[config.mk]
export PLATFORM = asap7
export DESIGN_NAME = stopwatch_lap_controller
export DESIGN_NICKNAME = d
export VERILOG_FILES = /design/src/rtl/stopwatch_pkg.sv /design/src/rtl/bcd_digit_counter.sv /design/src/rtl/stopwatch_lap_controller.sv
export SDC_FILE = /design/constraint.sdc
export NUM_CORES = 1
export LEC_CHECK = 0
export ABC_AREA = 1
export ABC_CLOCK_PERIOD_IN_PS = 860
export BUFFER_PORTS_ARGS = -buffer_cell BUFx2_ASAP7_75t_R
export CAP_MARGIN = 0
export CORE_ASPECT_RATIO = 0.5
export CORE_UTILIZATION = 50
export CORNER = TC
export DETAILED_ROUTE_END_ITERATION = 10
export GPL_ROUTABILITY_DRIVEN = 1
export MAX_ROUTING_LAYER = M5
export PLACE_DENSITY = 0.69
export SLEW_MARGIN = 20
export SYNTH_ARGS = -nofsm -noshare
export SYNTH_HDL_FRONTEND = slang
export SYNTH_SLANG_ARGS = --single-unit
[constraint.sdc]
# times in ps, capacitances in fF
create_clock -name clk_i -period 860 [get_ports clk_i]
set_clock_uncertainty 10 [all_clocks]
set_input_delay 172 -clock clk_i [delete_from_list [all_inputs] [get_ports clk_i]]
set_output_delay 172 -clock clk_i [all_outputs]
set_load 10 [all_outputs]
[src/rtl/stopwatch_pkg.sv]
// rtl/stopwatch_pkg.sv - shared state encoding and BCD constants for the stopwatch
package stopwatch_pkg;

    typedef enum logic [1:0] {
        ST_IDLE     = 2'd0,
        ST_RUN      = 2'd1,
        ST_STOP     = 2'd2,
        ST_OVERFLOW = 2'd3
    } state_t;

    localparam int BCD_W = 4;
    localparam logic [BCD_W-1:0] DIGIT_MAX    = 4'd9;
    localparam logic [BCD_W-1:0] SEC_TENS_MAX = 4'd5;

endpackage

[src/rtl/bcd_digit_counter.sv]
// rtl/bcd_digit_counter.sv - one chainable BCD digit wrapping at LIMIT, with clear and saturate
module bcd_digit_counter
    import stopwatch_pkg::*;
#(
    parameter logic [BCD_W-1:0] LIMIT = DIGIT_MAX
) (
    input  logic             clk_i,
    input  logic             rst_i,
    input  logic             clr_i,
    input  logic             en_i,
    input  logic             sat_i,
    output logic [BCD_W-1:0] digit_o,
    output logic             carry_o
);

    logic [BCD_W-1:0] digit_q, digit_d;

    // Saturation beats the increment so the max-time tick cannot wrap.
    always_comb begin
        digit_d = digit_q;
        if (clr_i) begin
            digit_d = '0;
        end else if (sat_i) begin
            digit_d = LIMIT;
        end else if (en_i) begin
            digit_d = (digit_q == LIMIT) ? '0 : digit_q + 1'b1;
        end
    end

    always_ff @(posedge clk_i) begin
        if (rst_i) begin
            digit_q <= '0;
        end else begin
            digit_q <= digit_d;
        end
    end

    assign digit_o = digit_q;
    assign carry_o = en_i && (digit_q == LIMIT);

endmodule

[src/rtl/stopwatch_lap_controller.sv]
// rtl/stopwatch_lap_controller.sv - BCD stopwatch with lap capture buffer and lap recall display mux
module stopwatch_lap_controller
    import stopwatch_pkg::*;
#(
    parameter int TICK_DIV   = 20,
    parameter int MIN_DIGITS = 2,
    parameter int LAP_DEPTH  = 4
) (
    input  logic                             clk_i,
    input  logic                             rst_i,
    input  logic                             toggle_i,
    input  logic                             lap_i,
    input  logic                             recall_i,
    output logic [3:0]                       dsec_o,
    output logic [3:0]                       sec0_o,
    output logic [3:0]                       sec1_o,
    output logic [4*MIN_DIGITS-1:0]          min_o,
    output logic [$clog2(LAP_DEPTH+1)-1:0]   lap_count_o,
    output logic [$clog2(LAP_DEPTH+1)-1:0]   lap_sel_o,
    output logic                             lap_full_o,
    output logic                             overflow_o
);

    localparam int ND   = 3 + MIN_DIGITS;
    localparam int DW   = BCD_W * ND;
    localparam int DIVW = $clog2(TICK_DIV);
    localparam int CW   = $clog2(LAP_DEPTH + 1);

    state_t            state_q, state_d;
    logic [DIVW-1:0]   div_q, div_d;
    logic [CW-1:0]     count_q, count_d;
    logic [CW-1:0]     sel_q, sel_d;
    logic [DW-1:0]     lap_q [LAP_DEPTH];
    logic [DW-1:0]     live, disp;
    logic [ND-1:0]     en, carry;
    logic              running, stopped, tick, max_carry, clr, lap_we, full;

    // FSM: state register
    always_ff @(posedge clk_i) begin
        if (rst_i) begin
            state_q <= ST_IDLE;
        end else begin
            state_q <= state_d;
        end
    end

    // FSM: next state; the max-time carry outranks a same-cycle toggle
    always_comb begin
        state_d = state_q;
        case (state_q)
            ST_IDLE:     if (toggle_i) state_d = ST_RUN;
            ST_RUN: begin
                if (max_carry)     state_d = ST_OVERFLOW;
                else if (toggle_i) state_d = ST_STOP;
            end
            ST_STOP:     if (toggle_i) state_d = ST_RUN;
            ST_OVERFLOW: if (toggle_i) state_d = ST_IDLE;
            default:     state_d = ST_IDLE;
        endcase
    end

    // FSM: outputs
    always_comb begin
        running    = (state_q == ST_RUN);
        stopped    = (state_q == ST_STOP) || (state_q == ST_OVERFLOW);
        overflow_o = (state_q == ST_OVERFLOW);
    end

    always_comb begin
        div_d = '0;
        if (running) begin
            div_d = tick ? '0 : div_q + 1'b1;
        end else if (state_q == ST_STOP) begin
            div_d = div_q;
        end
    end

    always_ff @(posedge clk_i) begin
        if (rst_i) begin
            div_q <= '0;
        end else begin
            div_q <= div_d;
        end
    end

    assign tick      = running && (div_q == DIVW'(TICK_DIV - 1));
    assign clr       = (state_q == ST_OVERFLOW) && toggle_i;
    assign en        = {carry[ND-2:0], tick};
    assign max_carry = carry[ND-1];

    for (genvar g = 0; g < ND; g++) begin : g_digit
        bcd_digit_counter #(
            .LIMIT((g == 2) ? SEC_TENS_MAX : DIGIT_MAX)
        ) u_digit (
            .clk_i   (clk_i),
            .rst_i   (rst_i),
            .clr_i   (clr),
            .en_i    (en[g]),
            .sat_i   (max_carry),
            .digit_o (live[g*BCD_W +: BCD_W]),
            .carry_o (carry[g])
        );
    end

    assign full   = (count_q == CW'(LAP_DEPTH));
    assign lap_we = running && lap_i && !full;

    always_comb begin
        count_d = count_q;
        if (clr) begin
            count_d = '0;
        end else if (lap_we) begin
            count_d = count_q + 1'b1;
        end
    end

    always_comb begin
        sel_d = sel_q;
        if (stopped && toggle_i) begin
            sel_d = '0;
        end else if (stopped && recall_i && (count_q != '0)) begin
            sel_d = (sel_q == count_q) ? '0 : sel_q + 1'b1;
        end
    end

    always_ff @(posedge clk_i) begin
        if (rst_i) begin
            count_q <= '0;
            sel_q   <= '0;
        end else begin
            count_q <= count_d;
            sel_q   <= sel_d;
        end
    end

    // Entries capture the registered digits, i.e. the value before a same-cycle tick.
    always_ff @(posedge clk_i) begin
        if (rst_i || clr) begin
            for (int k = 0; k < LAP_DEPTH; k++) lap_q[k] <= '0;
        end else if (lap_we) begin
            for (int k = 0; k < LAP_DEPTH; k++) begin
                if (count_q == CW'(k)) lap_q[k] <= live;
            end
        end
    end

    always_comb begin
        disp = live;
        for (int k = 0; k < LAP_DEPTH; k++) begin
            if (sel_q == CW'(k + 1)) disp = lap_q[k];
        end
    end

    assign dsec_o      = disp[3:0];
    assign sec0_o      = disp[7:4];
    assign sec1_o      = disp[11:8];
    assign min_o       = disp[DW-1:12];
    assign lap_count_o = count_q;
    assign lap_sel_o   = sel_q;
    assign lap_full_o  = full;

endmodule

==> impl_metrics.json, run 1 <==
{
  "peakVddDrop_uv": 1390,
  "numCtsBuffers": 17,
  "cts_resized": 0,
  "clock-root-buffer": "BUFx4",
  "synthTopCellsByArea": "DFFHQNx1, AO22x1, NAND2x1, OA21x2, INVx1",
  "layout_min_cycle_time_ps": 699,
  "route.detailed.drc": 0,
  "wl_m2_um": 645,
  "grt_pass1_wl_mm": 2.46,
  "status": "finished clean",
  "avgRoutedWirePerCell_um": 1.99,
  "coreArea_sq_um": 163,
  "synth_comb_area_leader": "compound AO/OA/AOI/OAI gates",
  "rrSetupSlack_ps": 433,
  "clock_latency_ps": 83,
  "synth_top_area_frac": 0.390,
  "grt_pass1_vias": 5137,
  "synthArstFlopShare": 0,
  "rr_worst_depth": 6,
  "dr_total_vias": 5582,
  "synth_fp_nets": 673,
  "p_per_area_nw_per_um2": 4290,
  "antenna_cells": 0,
  "synth_ff_type": "DFFHQNx1",
  "fmax_mhz": 1430,
  "die_w_um": 20.4,
  "reg2reg_to": "lap_q[3][15]",
  "die_y_um": 11.2,
  "synth_compound_area_frac": 0.298,
  "postCtsHoldBufs": 0,
  "synth.distinct_cells": 28,
  "leakage_uw": 0.0931,
  "critPathArrivalTime_ps": 517,
  "grt_max_degree": 41,
  "place.gp.congestion": 0.589,
  "yosysTopAreaCell": "DFFHQNx1",
  "post-cts-setup-buffers": 0,
  "layout-drive-gt1-share": 0.255,
  "dr.first_iter.drc_count": 148,
  "rsz0062_at_grt": "false",
  "clkTransAtPathRegs_ps": 14,
  "track_usage": 0.111,
  "critPathCaptureType": "primary output",
  "hpwl_mm": 1.03,
  "slew_viol_final": 0,
  "hold_path.class": "reg -> reg",
  "synthXorXnorAreaFrac": 0.0247,
  "final-setup-viol-count": 0,
  "die_area_sq_um": 228,
  "required_ps": 678,
  "syn_area_per_cell_sq_um": 0.126,
  "io_buffer_count": 32,
  "yosys_warnings": 1,
  "setup_tns_ps": 0,
  "cts_sinks": 113,
  "r2r_start": "state_q[1]",
  "dp_cells": 730,
  "first_pass_iters": 4,
  "worst_pin_slew_ps": 187,
  "wl_m4_um": 122,
  "vias_per_cell": 7.34,
  "final_antenna_net_count": 0,
  "nFillCells": 852,
  "holdPathEnd": "lap_q[1][2]",
  "cts_tree": "done",
  "start_util": 0.517,
  "regArea_sq_um": 33.0,
  "min_path_cells": 1,
  "hold_viol": 0,
  "synth_fa_ha_area_frac": 0,
  "syn_area_sq_um": 84.4,
  "h-tree-depth": 4,
  "ios": 33,
  "routed_wl_mm": 1.52,
  "total_power_uw": 397,
  "critPathKind": "reg -> out",
  "yosysSeqAreaShare": 0.390,
  "overflow": 0,
  "rows": 33,
  "ys_seq_elements": 113,
  "relSlewSlack": 0.415,
  "multi_input_area_sq_um": 43.5,
  "worst-path-max-fanout": 24,
  "holdCritStartpoint": "lap_q[1][2]",
  "yosysMostFrequentCell": "DFFHQNx1",
  "maxCapViolCount": 0,
  "syn2layout_area_growth_pct": 9.72,
  "synthCells": 668,
  "m3_length_um": 712,
  "cts_buffer_depth": 2,
  "period_share": 0.813,
  "netlist_top_cells_count": "DFFHQNx1, INVx1, NAND2x1",
  "synth-simple-area-share": 0.193,
  "stdcell_count": 761,
  "startpoint_type": "register",
  "nNetsFinal": 688
}
## area by class of cell
type / instances / share of cell area
clock buffer: 29 / 0.0686
clock inverter: 2 / 0.00157
tap: 66 / 0.0208
timing repair buffer: 38 / 0.0309
inverter: 109 / 0.0523
multi-input combinational: 404 / 0.470
sequential: 113 / 0.356
## where the power goes
part / total [uW] / internal (uW) / switching (uW)
registers: 159 / 158 / 1.19
logic: 16.0 / 4.23 / 11.8
clock network: 222 / 155 / 67.0
## cells by family (layout without fill, tap and decap cells)
family | after synthesis | in the layout
buffers and inverters | 151 | 178
XOR/XNOR | 13 | 13
AO/OA/AOI/OAI | 217 | 217
flip-flops | 113 | 113
AND/OR/NAND/NOR | 174 | 174
## flip-flops by register name, indices dropped and copies added, names as in the netlist
name and cells:
lap_sel_o 3, lap_count_o 3, div_q 5, state_q 2
g_digit.u_digit.digit_o 20, lap_q 80
## per-stage QoR
| step | area [sq um] | utilization | hold slack (ps) | setup WS [ps] |
|---|---|---|---|---|
| 6_report | 92.6 | 0.568 | 43.1 | 161 |
| 5_1_grt | 92.6 | 0.568 | 44.3 | 138 |
| 4_1_cts | 92.6 | 0.568 | 43.5 | 163 |
| 3_5_place_dp | 86.1 | 0.528 | 43.6 | 254 |
| 3_3_place_gp | 86.1 | 0.528 | 43.2 | 260 |
| 2_1_floorplan | 84.4 | - | 42.1 | 349 |
## cells in the final DEF (no fill, tap or decap), types with 18 or more instances in the layout
master    count
AO22x1       62
AO21x1       23
BUFx2        33
NOR2x1       25
OAI22x1      20
DFFHQNx1    113
AND3x1       18
OAI21x1      22
NAND2x1      93
OA21x2       68
INVx1       106
BUFx10       20
## worst max-delay path by stage
stage / start / endpoint / cells after the start
after floorplan: lap_sel_o[0] / sec1_o[0] / 9
after global placement: lap_sel_o[0] / sec0_o[0] / 10
after detailed placement: lap_sel_o[0] / sec0_o[3] / 10
after CTS: lap_sel_o[0] / sec0_o[2] / 10
after global routing: lap_sel_o[0] / sec0_o[3] / 10
final: lap_sel_o[0] / sec0_o[2] / 10
## layer usage
metal / share of wire / global-route usage / vias up
M5: 0.024 / 0.0218 / 0
M6: 0 / - / 0
M1: - / - / 2235
M4: 0.080 / 0.0337 / 49
M3: 0.47 / 0.164 / 232
M2: 0.43 / 0.196 / 3066
M7: 0 / - / -
## worst max-delay path, cell delays in order (launching register included)
cell and delay (ps):
DFFHQNx1 66, INVx1 31, AND3x1 106, BUFx3 75, NAND2x1 22, OAI21x1 11, OA21x2 26, NAND2x1 10
NAND2x1 14, OA21x2 22, BUFx2 37
Power figures use the tool's default switching activity.
==> inputs of run 2 (changes only) <==
--- a/config.mk
+++ b/config.mk
@@ -6,7 +6,7 @@
 export NUM_CORES = 1
 export LEC_CHECK = 0
 export ABC_AREA = 1
-export ABC_CLOCK_PERIOD_IN_PS = 860
+export ABC_CLOCK_PERIOD_IN_PS = 600
 export BUFFER_PORTS_ARGS = -buffer_cell BUFx2_ASAP7_75t_R
 export CAP_MARGIN = 0
 export CORE_ASPECT_RATIO = 0.5
@@ -15,7 +15,7 @@
 export DETAILED_ROUTE_END_ITERATION = 10
 export GPL_ROUTABILITY_DRIVEN = 1
 export MAX_ROUTING_LAYER = M5
-export PLACE_DENSITY = 0.69
+export PLACE_DENSITY = 0.72
 export SLEW_MARGIN = 20
 export SYNTH_ARGS = -nofsm -noshare
 export SYNTH_HDL_FRONTEND = slang
==> constraint.sdc (replaced) <==
# times in ps, capacitances in fF
create_clock -name clk_i -period 600 [get_ports clk_i]
set_clock_uncertainty 10 [all_clocks]
set_input_delay 120 -clock clk_i [delete_from_list [all_inputs] [get_ports clk_i]]
set_output_delay 120 -clock clk_i [all_outputs]
set_load 10 [all_outputs]
==> run 2 against run 1 <==
  * Sequential share of layout area is 0.35 points higher
  * Cell area fell by 0.98%
  * Combinational power grew 41%
  * Routed wire length decreased by 0.79%
  * Via count decreased by 1.0%
  * Cell count is the same
  * Largest power group unchanged
==> impl_metrics.json, run 2 (same netlist as run 1, synthesis figures left out) <==
{
  "avgRoutedWirePerCell_um": 1.98,
  "grt_pass1_vias": 4961,
  "grt_max_degree": 41,
  "cts_resized": 0,
  "cts_buffer_depth": 2,
  "relSlewSlack": 0.463,
  "routed_wl_mm": 1.51,
  "p_per_area_nw_per_um2": 5720,
  "clock-root-buffer": "BUFx4",
  "postCtsHoldBufs": 0,
  "dpl_cell_area_sq_um": 86.2,
  "worst-path-max-fanout": 40,
  "hold_viol": 0,
  "coreArea_sq_um": 163,
  "setup_tns_ps": 0,
  "die_area_sq_um": 228,
  "path_common_cell": "NAND2x1",
  "syn2layout_area_growth_pct": 8.65,
  "dr_total_vias": 5524,
  "grt_pass1_wl_mm": 2.41,
  "rsz0062_at_grt": "false",
  "vias_per_cell": 7.26,
  "final_cell_area_sq_um": 91.7,
  "peakVddDrop_uv": 2580,
  "period_share": 0.930,
  "h-tree-depth": 4,
  "antenna_cells": 0,
  "regMostFlops": "lap_q",
  "layout_setup_ws_ps": 41.8,
  "maxCapViolCount": 0,
  "startpoint_type": "register",
  "cts_tree": "done",
  "layout-drive-gt1-share": 0.255,
  "cts_sinks": 113,
  "hpwl_mm": 1.01,
  "critPathKind": "reg -> out",
  "slew_viol_final": 0,
  "rows": 33,
  "route.detailed.drc": 0,
  "final_antenna_net_count": 0,
  "die_y_um": 11.2,
  "leakage_uw": 0.0916,
  "post-cts-setup-buffers": 0,
  "start_util": 0.517,
  "max_stage_delay_ps": 68,
  "layout_min_cycle_time_ps": 558,
  "pre_cts_slack_ps": 131,
  "final_cell_mix": "DFFHQNx1, INVx1, NAND2x1, OA21x2, AO22x1",
  "critPathSlowestCell": "DFFHQNx1",
  "largest_register_ffs": 80,
  "required_ps": 470,
  "worst_pin_slew_ps": 172,
  "nNetsFinal": 688,
  "overflow": 0,
  "final_util": 0.562,
  "track_usage": 0.110,
  "dr.first_iter.drc_count": 83,
  "hold_path.class": "in -> reg",
  "first_pass_iters": 4,
  "fmax_mhz": 1790,
  "place.gp.congestion": 0.602,
  "final_common_cell": "DFFHQNx1",
  "ios": 33,
  "numCtsBuffers": 17,
  "final-setup-viol-count": 0,
  "clock_latency_ps": 83,
  "path_cells": "INVx1 -> AND3x1 -> BUFx6f -> NAND2x1 -> OAI21x1 -> OA21x2 -> NAND2x1 -> NAND2x1 -> OA21x2 -> BUFx2",
  "regArea_sq_um": 33.0,
  "critPathCaptureType": "primary output",
  "io_buffer_count": 32,
  "critPathArrivalTime_ps": 428,
  "clkTransAtPathRegs_ps": 15,
  "die_w_um": 20.4,
  "nFillCells": 832,
  "multi_input_area_sq_um": 43.5,
  "status": "finished clean"
}
[run 2: cell types whose count changed in the layout (fill, tap and decap cells not counted), sizes merged]
cell	delta
BUF	-3
INV	+3
[run 2: per-stage QoR]
step           hold WS (ps)  power (uW)  cells
6_report               42.3         525    761
4_1_cts                39.5         526    761
3_3_place_gp           43.0         257    730
3_5_place_dp           43.5         257    730
2_1_floorplan          42.1         254    668
5_1_grt                37.8         535    761
[run 2: area by class of cell]
cell class / instances / share of cell area
multi-input cells: 404 / 0.475
clock inverters: 5 / 0.00429
well taps: 66 / 0.0210
repair buffers: 38 / 0.0318
clock buffers: 26 / 0.0561
inverters: 109 / 0.0528
flip-flops and latches: 113 / 0.359
[run 2: worst paths after layout]
check                           slack (ps)    startpoint  cells past startpoint      endpoint
worst max-delay path                    42  lap_sel_o[0]                     10     sec0_o[2]
worst min register to register          43  lap_q[1][15]                      1  lap_q[1][15]
worst min-delay path                    42         rst_i                      2    state_q[0]
worst max register to register         200    state_q[1]                      6  lap_q[3][12]
[run 2: worst max-delay path: cells and delay by family, from the launching register on]
kind	cells	cell delay, ps
AO/OA/AOI/OAI	3	61
AND/OR/NAND/NOR	4	80
buffers and inverters	3	109
flip-flops	1	68
[run 2: power by group]
part / switching, uW / leakage, uW / internal [uW]
sequential: 1.73 / 0.0247 / 226
clock: 96.8 / 0.00802 / 178
combinational: 16.5 / 0.0588 / 6.07
[run 2: routing by layer]
layer / global-route usage / wire [um]
M2: 0.201 / 642
M4: 0.0208 / 111
M5: 0.0259 / 34
M6: - / 0
M3: 0.163 / 716
M7: - / 0
==> inputs of run 3 (changes only) <==
--- a/config.mk
+++ b/config.mk
@@ -14,6 +14,7 @@
 export CORNER = TC
 export DETAILED_ROUTE_END_ITERATION = 10
 export GPL_ROUTABILITY_DRIVEN = 1
+export GPL_TIMING_DRIVEN = 0
 export MAX_ROUTING_LAYER = M5
 export PLACE_DENSITY = 0.72
 export SLEW_MARGIN = 20
==> run 3 against run 2 <==
  * Setup slack better by 20 ps
  * Count of clock-buffer cells in the layout is 1 higher
  * Total power is 1.7% higher
  * Clock power is 3% higher
  * Maximum frequency is 3.7% higher
  * Sequential power hardly changed
  * Global-route usage is 0.15 points lower
  * Non-clock buffer count is 36 higher
  * Highest routed layer unchanged
==> impl_metrics.json, run 3 (same netlist as run 1, synthesis figures left out) <==
{
  "status": "finished clean",
  "hold_viol": 0,
  "ios": 33,
  "slew_viol_final": 0,
  "maxCapViolCount": 0,
  "critPathKind": "reg -> out",
  "p_int_uw": 419,
  "cts_buffer_depth": 2,
  "largest_register_ffs": 80,
  "io_buffer_count": 32,
  "leakage_uw": 0.0957,
  "antenna_cells": 0,
  "rrSetupSlack_ps": 203,
  "rows": 33,
  "postCtsHoldBufs": 0,
  "clock_latency_ps": 82,
  "period_share": 0.897,
  "path_cells": "INVx1 -> AND3x1 -> BUFx2 -> NAND2x1 -> OAI21x1 -> OA21x2 -> NAND2x1 -> NAND2x1 -> OA21x2 -> BUFx2",
  "total_power_uw": 534,
  "setup_tns_ps": 0,
  "crit_path_start": "lap_sel_o[0]",
  "start_util": 0.517,
  "final_common_cell": "DFFHQNx1",
  "startpoint_type": "register",
  "required_ps": 470,
  "cts_resized": 0,
  "nFillCells": 860,
  "layout_setup_ws_ps": 61.6,
  "grt_pass1_wl_mm": 2.44,
  "dr_total_vias": 5689,
  "place.gp.congestion": 0.595,
  "grt_pass1_vias": 5302,
  "fmax_mhz": 1860,
  "track_usage": 0.108,
  "holdPathEnd": "state_q[0]",
  "combPwrFrac": 0.047,
  "holdCritStartpoint": "rst_i",
  "swShare": 0.214,
  "critPathCaptureType": "primary output",
  "layout-drive-gt1-share": 0.291,
  "max_stage_delay_ps": 68,
  "p_per_area_nw_per_um2": 5660,
  "relSlewSlack": 0.742,
  "die_w_um": 20.4,
  "die_area_sq_um": 228,
  "die_y_um": 11.2,
  "reg2reg_to": "g_digit[4].u_digit.digit_o[1]",
  "final_util": 0.579,
  "grt_max_degree": 17,
  "dr.first_iter.drc_count": 103,
  "route.detailed.drc": 0,
  "h-tree-depth": 4,
  "peakVddDrop_uv": 2190,
  "power_frac_seq": 0.426,
  "min_path_cells": 2,
  "regMostFlops": "lap_q",
  "hpwl_mm": 1.13,
  "switchingPower_uw": 114,
  "final-setup-viol-count": 0,
  "r2r_start": "state_q[0]",
  "rr_worst_depth": 8,
  "critPathArrivalTime_ps": 408,
  "final_antenna_net_count": 0,
  "avgRoutedWirePerCell_um": 1.89,
  "coreArea_sq_um": 163,
  "clkTransAtPathRegs_ps": 15,
  "clockPowerShare": 0.527,
  "numCtsBuffers": 17,
  "cts_sinks": 113,
  "critPathSlowestCell": "DFFHQNx1",
  "nNetsFinal": 724,
  "routed_wl_mm": 1.50,
  "vias_per_cell": 7.14,
  "path_common_cell": "NAND2x1",
  "post-cts-setup-buffers": 0,
  "layout_min_cycle_time_ps": 538,
  "rsz0062_at_grt": "false",
  "worst-path-max-fanout": 10,
  "first_pass_iters": 3,
  "syn2layout_area_growth_pct": 11.8,
  "overflow": 0,
  "pre_cts_slack_ps": 151,
  "cp_top_family": "buffers and inverters",
  "hold_path.class": "in -> reg",
  "final_cell_mix": "DFFHQNx1, INVx1, NAND2x1, BUFx2, OA21x2",
  "cp_num_buf_inv": 3,
  "worst_pin_slew_ps": 82.6,
  "clock-root-buffer": "BUFx4",
  "cts_tree": "done"
}
==> run 3: cell types whose count changed in the layout (fill, tap and decap cells not counted) <==
cell,before,now
BUFx4f,6,3
INVx5,1,2
BUFx10,17,19
BUFx6f,1,0
BUFx3,5,1
INVx3,4,2
BUFx2,32,75
==> run 3: cell type report <==
type / instances / area [sq um] / area share
multi-input combinational: 404 / 43.5 / 0.461
sequential: 113 / 33.0 / 0.349
clock buffer: 27 / 5.35 / 0.0567
inverter: 109 / 4.84 / 0.0513
buffer: 42 / 3.08 / 0.0326
timing repair buffer: 32 / 2.33 / 0.0247
tap: 66 / 1.92 / 0.0204
clock inverter: 4 / 0.350 / 0.00371
==> run 3: how the worst max path moves through the flow <==
| stage | to | slack (ps) | depth (start not counted) |
|---|---|---|---|
| after floorplan | sec1_o[0] | 141 | 9 |
| after global placement | sec0_o[2] | 151 | 10 |
| after detailed placement | min_o[3] | 151 | 10 |
| after CTS | sec0_o[2] | 60 | 10 |
| after global routing | sec0_o[2] | 44 | 10 |
| final | sec0_o[2] | 62 | 10 |
==> run 3: power by group through the flow <==
stage          clock (uW)  sequential, uW  combinational, uW
5_1_grt               291             227               26.3
3_3_place_gp            0             234               24.5
2_1_floorplan           0             234               20.4
4_1_cts               283             227               24.8
3_5_place_dp            0             234               24.7
6_report              282             227               25.0
==> run 3: per-layer routing <==
layer  vias to the layer above  global-route usage  wire length [um]
M1                        2307                   -                 -
M4                          45              0.0184                87
M3                         210               0.159               691
M5                           0              0.0249                39
M6                           0                   -                 0
M7                           -                   -                 0
M2                        3127               0.203               686
==> run 3: worst register-to-register path, stage by stage, from the launching register on <==
cell and delay, ps:
DFFHQNx1 74, NOR2x2 38, NAND2x2 23, NOR2x2 24
NAND3x2 41, NOR3x2 47, NAND2x2 50, NAND2x2 47
AOI21x1 26
==> run 3: per-stage QoR <==
step,cell area (sq um),cells,hold WS (ps)
6_report,94.4,797,41.2
5_1_grt,94.4,797,37.9
4_1_cts,94.4,797,40.1
3_5_place_dp,88.7,766,43.6
3_3_place_gp,88.7,766,43.4
2_1_floorplan,84.4,668,42.1
